### src/rtl/rv32i_lsu_if.sv
// Data-memory request/grant/response port: the LSU drives it as master, the memory answers as slave.
interface rv32i_lsu_if;
  logic        mem_req;
  logic        mem_we;
  logic [31:0] mem_addr;
  logic [3:0]  mem_be;
  logic [31:0] mem_wdata;
  logic        mem_gnt;
  logic        mem_rvalid;
  logic [31:0] mem_rdata;

  modport master (
    output mem_req, mem_we, mem_addr, mem_be, mem_wdata,
    input  mem_gnt, mem_rvalid, mem_rdata
  );

  modport slave (
    input  mem_req, mem_we, mem_addr, mem_be, mem_wdata,
    output mem_gnt, mem_rvalid, mem_rdata
  );
endinterface

### src/rtl/rv32i_lsu.sv
// RV32I load/store unit: one memory op per EX handshake, byte-lane memory port, extended load writeback.
// Optional bus timeout (abort with bus_err after TIMEOUT_CYCLES) is enabled by defining RV32I_LSU_TIMEOUT_EN.
module rv32i_lsu #(
  parameter int unsigned TIMEOUT_CYCLES = 255
) (
  input  logic               clk,
  input  logic               rst_n,
  input  logic               ex_valid,
  output logic               ex_ready,
  input  logic [31:0]        ex_addr,
  input  logic [31:0]        ex_wdata,
  input  logic               ex_load,
  input  logic               ex_store,
  input  logic [1:0]         ex_size,
  input  logic               ex_unsigned,
  input  logic [4:0]         ex_rd,
  rv32i_lsu_if.master        mem,
  output logic               wb_valid,
  output logic [4:0]         wb_rd,
  output logic [31:0]        wb_data,
  output logic               misalign,
  output logic [31:0]        misalign_addr,
  output logic               bus_err
);

  typedef enum logic [1:0] {IDLE, REQ, WAIT, RESP} state_t;

  state_t      state;
  state_t      state_next;
  logic        is_mem_op;
  logic        misaligned;
  logic        start;
  logic        flag_mis;
  logic        timeout;
  logic [1:0]  off_q;
  logic [1:0]  size_q;
  logic        uns_q;
  logic        load_q;
  logic [4:0]  rd_q;
  logic [3:0]  be_new;
  logic [31:0] wdata_new;
  logic [7:0]  byte_lane;
  logic [15:0] half_lane;
  logic [31:0] load_ext;

  assign ex_ready   = (state == IDLE);
  assign is_mem_op  = ex_valid && ex_ready && (ex_load ^ ex_store);
  assign misaligned = (ex_size == 2'b01) ? ex_addr[0]
                                         : (ex_size[1] && (ex_addr[1:0] != 2'b00));
  assign start      = is_mem_op && !misaligned;
  assign flag_mis   = is_mem_op && misaligned;

  // Byte enables and lane-replicated store data for the op being accepted.
  always_comb begin
    be_new    = 4'b1111;
    wdata_new = ex_wdata;
    case (ex_size)
      2'b00: begin
        be_new    = 4'b0001 << ex_addr[1:0];
        wdata_new = {4{ex_wdata[7:0]}};
      end
      2'b01: begin
        be_new    = 4'b0011 << ex_addr[1:0];
        wdata_new = {2{ex_wdata[15:0]}};
      end
      default: ;
    endcase
  end

  always_comb begin
    byte_lane = mem.mem_rdata[7:0];
    case (off_q)
      2'd1:    byte_lane = mem.mem_rdata[15:8];
      2'd2:    byte_lane = mem.mem_rdata[23:16];
      2'd3:    byte_lane = mem.mem_rdata[31:24];
      default: byte_lane = mem.mem_rdata[7:0];
    endcase
    half_lane = off_q[1] ? mem.mem_rdata[31:16] : mem.mem_rdata[15:0];
    case (size_q)
      2'b00:   load_ext = {{24{byte_lane[7] & ~uns_q}}, byte_lane};
      2'b01:   load_ext = {{16{half_lane[15] & ~uns_q}}, half_lane};
      default: load_ext = mem.mem_rdata;
    endcase
  end

  always_ff @(posedge clk or negedge rst_n) begin
    if (!rst_n) state <= IDLE;
    else        state <= state_next;
  end

  // Grant and read-valid win over a timeout landing in the same cycle.
  always_comb begin
    state_next = state;
    case (state)
      IDLE: if (start) state_next = REQ;
      REQ: begin
        if (mem.mem_gnt)  state_next = load_q ? WAIT : IDLE;
        else if (timeout) state_next = IDLE;
      end
      WAIT: begin
        if (mem.mem_rvalid) state_next = RESP;
        else if (timeout)   state_next = IDLE;
      end
      RESP:    state_next = IDLE;
      default: state_next = IDLE;
    endcase
  end

  always_ff @(posedge clk or negedge rst_n) begin
    if (!rst_n) begin
      mem.mem_req   <= 1'b0;
      mem.mem_we    <= 1'b0;
      mem.mem_addr  <= '0;
      mem.mem_be    <= '0;
      mem.mem_wdata <= '0;
      off_q         <= '0;
      size_q        <= '0;
      uns_q         <= 1'b0;
      load_q        <= 1'b0;
      rd_q          <= '0;
      wb_valid      <= 1'b0;
      wb_rd         <= '0;
      wb_data       <= '0;
      misalign      <= 1'b0;
      misalign_addr <= '0;
    end else begin
      wb_valid <= 1'b0;
      misalign <= 1'b0;
      if (start) begin
        mem.mem_req   <= 1'b1;
        mem.mem_we    <= ex_store;
        mem.mem_addr  <= {ex_addr[31:2], 2'b00};
        mem.mem_be    <= be_new;
        mem.mem_wdata <= wdata_new;
        off_q         <= ex_addr[1:0];
        size_q        <= ex_size;
        uns_q         <= ex_unsigned;
        load_q        <= ex_load;
        rd_q          <= ex_rd;
      end
      if (flag_mis) begin
        misalign      <= 1'b1;
        misalign_addr <= ex_addr;
      end
      if ((state == REQ) && (mem.mem_gnt || timeout)) mem.mem_req <= 1'b0;
      if ((state == WAIT) && mem.mem_rvalid) begin
        wb_valid <= 1'b1;
        wb_rd    <= rd_q;
        wb_data  <= load_ext;
      end
    end
  end

`ifdef RV32I_LSU_TIMEOUT_EN
  logic [31:0] tmo_cnt;

  assign timeout = ((state == REQ) || (state == WAIT)) && (tmo_cnt >= TIMEOUT_CYCLES - 1);

  always_ff @(posedge clk or negedge rst_n) begin
    if (!rst_n) begin
      tmo_cnt <= '0;
      bus_err <= 1'b0;
    end else begin
      bus_err <= 1'b0;
      if (start)                                tmo_cnt <= '0;
      else if ((state == REQ) || (state == WAIT)) tmo_cnt <= tmo_cnt + 32'd1;
      if (timeout && (((state == REQ) && !mem.mem_gnt) || ((state == WAIT) && !mem.mem_rvalid)))
        bus_err <= 1'b1;
    end
  end
`else
  logic unused_cfg;

  assign timeout    = 1'b0;
  assign bus_err    = 1'b0;
  assign unused_cfg = ^TIMEOUT_CYCLES;
`endif

endmodule
### src/flat_wrapper.sv
// flat-port wrapper written by rule: the top's interface ports become plain ports
module rv32i_lsu_flat 
#(
  parameter int unsigned TIMEOUT_CYCLES = 255
)
  (clk, rst_n, ex_valid, ex_ready, ex_addr, ex_wdata, ex_load, ex_store, ex_size, ex_unsigned, ex_rd, wb_valid, wb_rd, wb_data, misalign, misalign_addr, bus_err, mem_mem_req, mem_mem_we, mem_mem_addr, mem_mem_be, mem_mem_wdata, mem_mem_gnt, mem_mem_rvalid, mem_mem_rdata);
  rv32i_lsu_if mem_i ();
  input  logic clk;
  input  logic rst_n;
  input  logic ex_valid;
  output logic ex_ready;
  input  logic [31:0] ex_addr;
  input  logic [31:0] ex_wdata;
  input  logic ex_load;
  input  logic ex_store;
  input  logic [1:0] ex_size;
  input  logic ex_unsigned;
  input  logic [4:0] ex_rd;
  output logic wb_valid;
  output logic [4:0] wb_rd;
  output logic [31:0] wb_data;
  output logic misalign;
  output logic [31:0] misalign_addr;
  output logic bus_err;
  output wire logic [$bits(mem_i.mem_req)-1:0] mem_mem_req;
  output wire logic [$bits(mem_i.mem_we)-1:0] mem_mem_we;
  output wire logic [$bits(mem_i.mem_addr)-1:0] mem_mem_addr;
  output wire logic [$bits(mem_i.mem_be)-1:0] mem_mem_be;
  output wire logic [$bits(mem_i.mem_wdata)-1:0] mem_mem_wdata;
  input wire logic [$bits(mem_i.mem_gnt)-1:0] mem_mem_gnt;
  input wire logic [$bits(mem_i.mem_rvalid)-1:0] mem_mem_rvalid;
  input wire logic [$bits(mem_i.mem_rdata)-1:0] mem_mem_rdata;
  assign mem_mem_req = mem_i.mem_req;
  assign mem_mem_we = mem_i.mem_we;
  assign mem_mem_addr = mem_i.mem_addr;
  assign mem_mem_be = mem_i.mem_be;
  assign mem_mem_wdata = mem_i.mem_wdata;
  assign mem_i.mem_gnt = mem_mem_gnt;
  assign mem_i.mem_rvalid = mem_mem_rvalid;
  assign mem_i.mem_rdata = mem_mem_rdata;
  rv32i_lsu #(.TIMEOUT_CYCLES(TIMEOUT_CYCLES)) u_core (.clk(clk), .rst_n(rst_n), .ex_valid(ex_valid), .ex_ready(ex_ready), .ex_addr(ex_addr), .ex_wdata(ex_wdata), .ex_load(ex_load), .ex_store(ex_store), .ex_size(ex_size), .ex_unsigned(ex_unsigned), .ex_rd(ex_rd), .mem(mem_i), .wb_valid(wb_valid), .wb_rd(wb_rd), .wb_data(wb_data), .misalign(misalign), .misalign_addr(misalign_addr), .bus_err(bus_err));
endmodule
### config.mk
export PLATFORM = asap7
export DESIGN_NAME = rv32i_lsu_flat
export DESIGN_NICKNAME = d
export VERILOG_FILES = /design/src/rtl/rv32i_lsu_if.sv /design/src/rtl/rv32i_lsu.sv /design/src/flat_wrapper.sv
export SDC_FILE = /design/constraint.sdc
export NUM_CORES = 1
export LEC_CHECK = 0
export ABC_AREA = 1
export BUFFER_PORTS_ARGS = -buffer_cell BUFx2_ASAP7_75t_R
export CAP_MARGIN = 5
export CORE_ASPECT_RATIO = 1.5
export CORE_MARGIN = 2
export CORE_UTILIZATION = 50
export CORNER = TC
export CTS_CLUSTER_SIZE = 20
export DETAILED_ROUTE_END_ITERATION = 10
export GPL_TIMING_DRIVEN = 0
export PLACE_DENSITY = 0.84
export SKIP_LAST_GASP = 1
export SYNTH_ARGS = -nofsm -noshare
export SYNTH_HDL_FRONTEND = slang
export SYNTH_SLANG_ARGS = --single-unit
### constraint.sdc
# times in ps, capacitances in fF
create_clock -name clk -period 342 [get_ports clk]
set_input_delay 34.2 -clock clk [delete_from_list [all_inputs] [get_ports clk]]
set_output_delay 34.2 -clock clk [all_outputs]
set_load 1 [all_outputs]
==> results of run 1 <==
timing repair:
action,CTS,global route
hold buffers,168,1
gates resized for setup,0,0
hold endpoints to repair,183,1
endpoints found under the setup margin,0,0
synth_stat cells, drive strengths merged:
cell       instances
AOI22              3
TIELO              1
OR3                2
DFFASRHQN        152
OAI22              1
AOI221             1
TIEHI              1
AOI211             2
NAND3              3
OAI21            100
AOI21             61
INV              209
XOR2               1
AND2              15
OR2                1
OA21              17
NAND2            148
BUF               47
AO21              35
NOR2              83
AND3              17
metrics by stage:
step / cell area, um^2 / hold WS [ps] / worst slack, ps / utilization, % / std cells
3_3_place_gp: 149 / 56.2 / 33.1 / 63.5 / 1441
2_1_floorplan: 127 / 13.0 / 82.7 / - / 1053
6_report: 167 / 4.08 / 45.0 / 71.4 / 1644
3_5_place_dp: 150 / 56.2 / 58.8 / 63.9 / 1443
5_1_grt: 167 / 0.492 / 34.8 / 71.4 / 1644
4_1_cts: 167 / 0.137 / 43.3 / 71.3 / 1643
worst paths after layout:
kind	start	slack (ps)	cells past startpoint	endpoint
max in group asynchronous	rst_n	245	4	u_core.wb_data[23]$_DFFE_PN0P_
worst max register to register	u_core.state[1]$_DFFE_PN0P_	45	7	u_core.wb_data[3]$_DFFE_PN0P_
min in group asynchronous	rst_n	4	4	u_core.mem.mem_addr[7]$_DFFE_PN0P_
worst min-delay path	ex_rd[0]	4	5	u_core.rd_q[0]$_DFFE_PN0P_
worst min register to register	u_core.mem.mem_wdata[19]$_DFFE_PN0P_	56	1	u_core.mem.mem_wdata[19]$_DFFE_PN0P_
worst max-delay path	u_core.state[1]$_DFFE_PN0P_	45	7	u_core.wb_data[3]$_DFFE_PN0P_
final cells by class:
cell class / count / area [um^2]
fill: 1084 / 67.1
sequential: 152 / 57.6
multi-input combinational: 490 / 48.8
timing repair buffer: 421 / 31.4
inverter: 209 / 9.27
tie: 155 / 6.78
clock buffer: 24 / 4.48
buffer: 47 / 4.16
tap: 138 / 4.02
clock inverter: 8 / 0.714
power by group:
part           switching [mW]  internal, mW
Combinational           0.812         0.599
Sequential              0.114         0.906
Clock                   0.210         0.277
layer usage:
layer | GRT usage (%) | routed length, um | up-vias
M1 | - | - | 3734
M2 | 19.5 | 993 | 5342
M3 | 24.3 | 1810 | 794
M4 | 4.60 | 420 | 166
M5 | 3.95 | 187 | 2
M6 | 0 | 0 | 0
M7 | 0 | 0 | -
cells by family after synthesis:
family	count (synthesis)	synth area share, %
xor+xnor	1	0.134
compound gates	220	20.6
other cells	2	0.0729
buf+inv	256	11.2
flops	152	48.0
simple gates	269	19.9
registers in the layout, indices dropped and copies added, names as in the netlist, 2 cells and up:
signal                count
u_core.wb_data           32
u_core.off_q              2
u_core.mem.mem_be         4
u_core.mem.mem_addr      30
u_core.size_q             2
u_core.mem.mem_wdata     32
u_core.wb_rd              5
u_core.rd_q               5
u_core.state              2
u_core.misalign_addr     32
worst min-delay path, delay by kind of cell:
family	cells	cell delay, ps
AO/OA/AOI/OAI	1	8
buffers and inverters	3	50
AND/OR/NAND/NOR	1	10
==> run_results.csv, run 1 <==
group,metric,value,unit
status,outcome,"complete, no violations",
yosys,netlist_instances,900,
yosys,yosysSeqAreaShare,48.0,%
worst_setup_path,critPathMostFrequentCell,"BUFx2",
drt,drcViolationCount,0,
worst_setup_path,crit_slowest_cell,"DFFASRHQNx1",
yosys,yosysTopAreaCellShare,48.0,%
timing,finalClockSkew,4.83,ps
drt,wl,3410,um
clock_tree,cts_tree,"built",
worst_setup_path,crit_chain,"INVx1, AND3x1, BUFx3, BUFx2, NOR2x1, AOI21x1, BUFx2",
global_route,gr-total-overflow,0,
die,start_util,51.2,%
yosys,synth_cell_types,28,
timing,finalSetupTns,0,ps
pwr,power,2.92,mW
global_route,grtUsageTotal,10.8,%
worst_setup_path,cp.required,409,ps
pwr,cellPowerDensity,17400,nW/um^2
worst_setup_path,path_buf_inv,4,
worst_setup_path,crit_family,"buffers and inverters",
clock_tree,clk_path_buf_depth,2,
clock_tree,cts.sinks,152,
yosys,yosys_register_bits,152,
timing,hold_violations,0,
clock_tree,cts_buffers,17,
placed_design,hpwl,2520,um
yosys,synth_area_leaders,"DFFASRHQNx1, NAND2x1, OAI21x1, INVx1, NOR2x1",
drt,ant_nets,0,
global_route,grt_pass1_wl,5250,um
timing,worst_slew_pin_slew,195,ps
clock_tree,clock-root-buffer,"BUFx4",
clock_tree,clk_latency,84,ps
final_layout,mostFrequentLayoutCell,"BUFx2",
worst_setup_path,cp-end-kind,"flip-flop",
final_layout,fin_nets,1604,
timing,rsz0062_at_grt,"false",
yosys,syn_area_per_cell,0.133,um^2
worst_setup_path,critPathArrivalTime,364,ps
die,die_width,16.6,um
pwr,ir_worst_vdd,5560,uV
timing,setup_violations,0,
timing,drv_slew,0,
drt,first_pass_iters,4,
global_route,first_global_vias,9681,
final_layout,final_cell_mix,"BUFx2, INVx1, DFFASRHQNx1, TIEHIx1, NAND2x1",
die,placeableCoreArea,234,um^2
timing,fin_crit_sh,86.9,%
drt,drtIter0Drc,182,
drt,via_count,10000,
worst_hold_path,min-delay-path-class,"in -> reg",
timing,max-slew-margin-rel,38.9,%
drt,wl_per_cell,2.08,um
die,io_pins,254,
yosys,netlist_area,120,um^2
worst_setup_path,path_class,"reg -> reg",
final_layout,drive_gt1_share,36.1,%
flow_run,max_cap_viol_count,0,
final_layout,areaGrowthSynthToFinish,39.5,%
clock_tree,post-cts-setup-buffer-count,0,
global_route,grt_max_degree,58,
pwr,power_leakage,114,nW
drt,viasPerCell,6.11,
clock_tree,path_clk_slew,15,ps
placed_design,portBuffers,250,
worst_setup_path,worst_setup_path_start_kind,"flip-flop",
yosys,synth.largest_area_cell,"DFFASRHQNx1",
placed_design,place_congestion,0.599,
die,fp-row-count,69,
die,fp.dieH,23.0,um
clock_tree,htree_levels,4,
worst_setup_path,cp_max_fo,10,
final_layout,num_antenna_cells,0,
timing,period_needed,297,ps
yosys,ys_warn_count,1,
worst_setup_path,crit_path_max_incr_delay,75,ps
die,die_area,382,um^2
timing,fmax,3.37,GHz
Note: power is estimated with default switching activity, not from simulation.
==> run 2: changes to the inputs <==
--- a/config.mk
+++ b/config.mk
@@ -8,14 +8,13 @@
 export ABC_AREA = 1
 export BUFFER_PORTS_ARGS = -buffer_cell BUFx2_ASAP7_75t_R
 export CAP_MARGIN = 5
-export CORE_ASPECT_RATIO = 1.5
 export CORE_MARGIN = 2
-export CORE_UTILIZATION = 50
+export CORE_UTILIZATION = 54
 export CORNER = TC
 export CTS_CLUSTER_SIZE = 20
 export DETAILED_ROUTE_END_ITERATION = 10
 export GPL_TIMING_DRIVEN = 0
-export PLACE_DENSITY = 0.84
+export PLACE_DENSITY = 0.89
 export SKIP_LAST_GASP = 1
 export SYNTH_ARGS = -nofsm -noshare
 export SYNTH_HDL_FRONTEND = slang
==> run 2 against run 1 <==
Critical path depth is 1 lower. Final cell count is 1.9% lower. Sequential power hardly changed. First-iteration DRC count is 21% higher. Power is 0.29% lower. Combinational power hardly changed. Non-clock buffer count is 1 lower. Maximum frequency hardly changed. Via count hardly changed. Critical endpoint is now u_core.wb_data[10]$_DFFE_PN0P_.
==> run_results.csv, run 2 (same netlist as run 1, synthesis figures left out) <==
group,metric,value,unit
die,fp-row-count,54,
drt,ant_nets,0,
timing,hold_violations,0,
flow_run,max_cap_viol_count,0,
placed_design,place_congestion,0.577,
worst_setup_path,critPathArrivalTime,358,ps
clock_tree,cts_tree,"built",
timing,drv_slew,0,
final_layout,num_antenna_cells,0,
final_layout,areaGrowthSynthToFinish,38.8,%
global_route,use_m4,5.45,%
die,die_area,357,um^2
final_layout,final_area,166,um^2
final_layout,drive_gt1_share,36.1,%
timing,whs,1.83,ps
global_route,grt_pass1_wl,5120,um
worst_setup_path,timing.rr.start,"u_core.state[1]$_DFFE_PN0P_",
final_layout,layout.area.seq,57.6,um^2
pwr,p_int,1.75,mW
drt,drtIter0Drc,220,
final_layout,fin_nets,1603,
final_layout,top_regs,"u_core.mem.mem_wdata (32), u_core.misalign_addr (32), u_core.wb_data (32)",
pwr,ir_worst_vdd,5880,uV
global_route,grtUsageTotal,11.1,%
clock_tree,post-cts-setup-buffer-count,0,
placed_design,portBuffers,250,
pwr,switching_share,39.8,%
status,outcome,"complete, no violations",
global_route,first_global_vias,9603,
clock_tree,cts_buffers,17,
timing,finalClockSkew,5.81,ps
timing,fmax,3.37,GHz
clock_tree,clk_latency,84,ps
clock_tree,htree_levels,4,
worst_setup_path,worst_setup_path_start_kind,"flip-flop",
final_layout,mostFrequentLayoutCell,"BUFx2",
timing,worst_slew_pin_slew,180,ps
pwr,power_leakage,114,nW
final_layout,layout.cells.non_filler,1613,
worst_hold_path,hold_end,"u_core.wb_data[15]$_DFFE_PN0P_",
clock_tree,path_clk_slew,18,ps
pwr,sequentialPowerShare,35.1,%
die,start_util,55.4,%
timing,finalSetupTns,0,ps
worst_setup_path,crit_slowest_cell,"DFFASRHQNx1",
worst_setup_path,path_class,"reg -> reg",
worst_setup_path,crit_path_max_incr_delay,77,ps
final_layout,multi_input_area,48.8,um^2
placed_design,place_inst,1413,
pwr,pwr-share-comb,48.3,%
timing,rsz0062_at_grt,"false",
die,fp.dieH,18.9,um
final_layout,final_cell_mix,"BUFx2, INVx1, DFFASRHQNx1, TIEHIx1, NAND2x1",
timing,setup_violations,0,
final_layout,final_core_util,76.9,%
drt,wl,3380,um
pwr,p_switching,1.16,mW
drt,via_count,10000,
worst_hold_path,min_path_cells,4,
die,placeableCoreArea,217,um^2
die,die_width,18.9,um
global_route,gr-total-overflow,0,
global_route,busiest_layer,"M3",
worst_setup_path,cp_max_fo,10,
pwr,cellPowerDensity,17500,nW/um^2
clock_tree,clk_path_buf_depth,2,
worst_setup_path,reg2reg_to,"u_core.wb_data[10]$_DFFE_PN0P_",
pwr,power_frac_clock,16.6,%
drt,drcViolationCount,0,
worst_setup_path,crit_chain,"INVx1, AND3x1, BUFx3, BUFx2, NOR2x1, AOI21x1",
die,io_pins,254,
worst_setup_path,path_buf_inv,3,
worst_setup_path,cp.required,403,ps
clock_tree,clock-root-buffer,"BUFx4",
global_route,grt_max_degree,59,
global_route,grt_use_m3,23.9,%
placed_design,placed_area,149,um^2
drt,first_pass_iters,4,
worst_setup_path,cp-end-kind,"flip-flop",
worst_hold_path,min-delay-path-class,"in -> reg",
worst_setup_path,ff2ff_path_depth,6,
worst_setup_path,crit_family,"buffers and inverters",
timing,period_needed,297,ps
drt,viasPerCell,6.22,
final_layout,fillCellCount,938,
worst_setup_path,reg2reg_slack,45,ps
timing,max-slew-margin-rel,43.7,%
clock_tree,ctsResizeCount,0,
placed_design,hpwl,2440,um
global_route,m2_usage,21.2,%
worst_hold_path,min-delay-start,"mem_mem_rdata[15]",
timing,fin_crit_sh,86.8,%
clock_tree,cts.sinks,152,
drt,wl_per_cell,2.09,um
run 2: stage by stage:
step           power [mW]  worst slack (ps)
3_5_place_dp         2.39              54.6
5_1_grt              3.01              33.6
4_1_cts              2.91              51.4
3_3_place_gp         2.37              32.8
2_1_floorplan        1.94              82.7
6_report             2.91              45.1
run 2: layout make-up:
| class | count | share of cell area (%) |
|---|---|---|
| buffer | 47 | 2.50 |
| clock inverter | 13 | 0.937 |
| inverter | 209 | 5.57 |
| sequential | 152 | 34.6 |
| timing repair buffer | 420 | 18.8 |
| multi-input combinational | 490 | 29.3 |
| tap | 108 | 1.89 |
| clock buffer | 19 | 2.25 |
| tie | 155 | 4.07 |
run 2: timing repair:
item | in CTS | in global routing
hold endpoints to repair | 180 | 3
setup endpoints to repair | 0 | 0
hold buffers | 165 | 3
run 2: how the worst max path moves through the flow:
stage,start,end,cells after the start
2_1_floorplan,u_core.state[1]$_DFFE_PN0P_,u_core.wb_data[10]$_DFFE_PN0P_,6
3_3_place_gp,rst_n,u_core.wb_data[26]$_DFFE_PN0P_,1
3_5_place_dp,u_core.state[1]$_DFFE_PN0P_,u_core.mem.mem_wdata[5]$_DFFE_PN0P_,7
4_1_cts,u_core.state[0]$_DFFE_PN0P_,u_core.wb_data[7]$_DFFE_PN0P_,7
5_1_grt,u_core.state[0]$_DFFE_PN0P_,u_core.wb_data[7]$_DFFE_PN0P_,7
6_report,u_core.state[1]$_DFFE_PN0P_,u_core.wb_data[10]$_DFFE_PN0P_,6
run 2: tightest hold or removal path: cells and delay by family:
| family | cells | cell delay [ps] |
|---|---|---|
| AO/OA/AOI/OAI | 1 | 11 |
| buffers and inverters | 1 | 17 |
| AND/OR/NAND/NOR | 2 | 37 |
run 2: power groups by stage:
stage	Combinational (mW)	Sequential (mW)	Clock (mW)
floorplan	0.926	1.02	0
detailed placement	1.36	1.03	0
global placement	1.34	1.03	0
CTS	1.40	1.02	0.484
finish	1.40	1.02	0.483
global route	1.48	1.03	0.499
run 2: per-layer routing:
layer / wire length, um / part of all wire [%]
M7: 0 / 0
M6: 0 / 0
M5: 179 / 5.3
M4: 472 / 14
M3: 1730 / 51
M2: 990 / 29
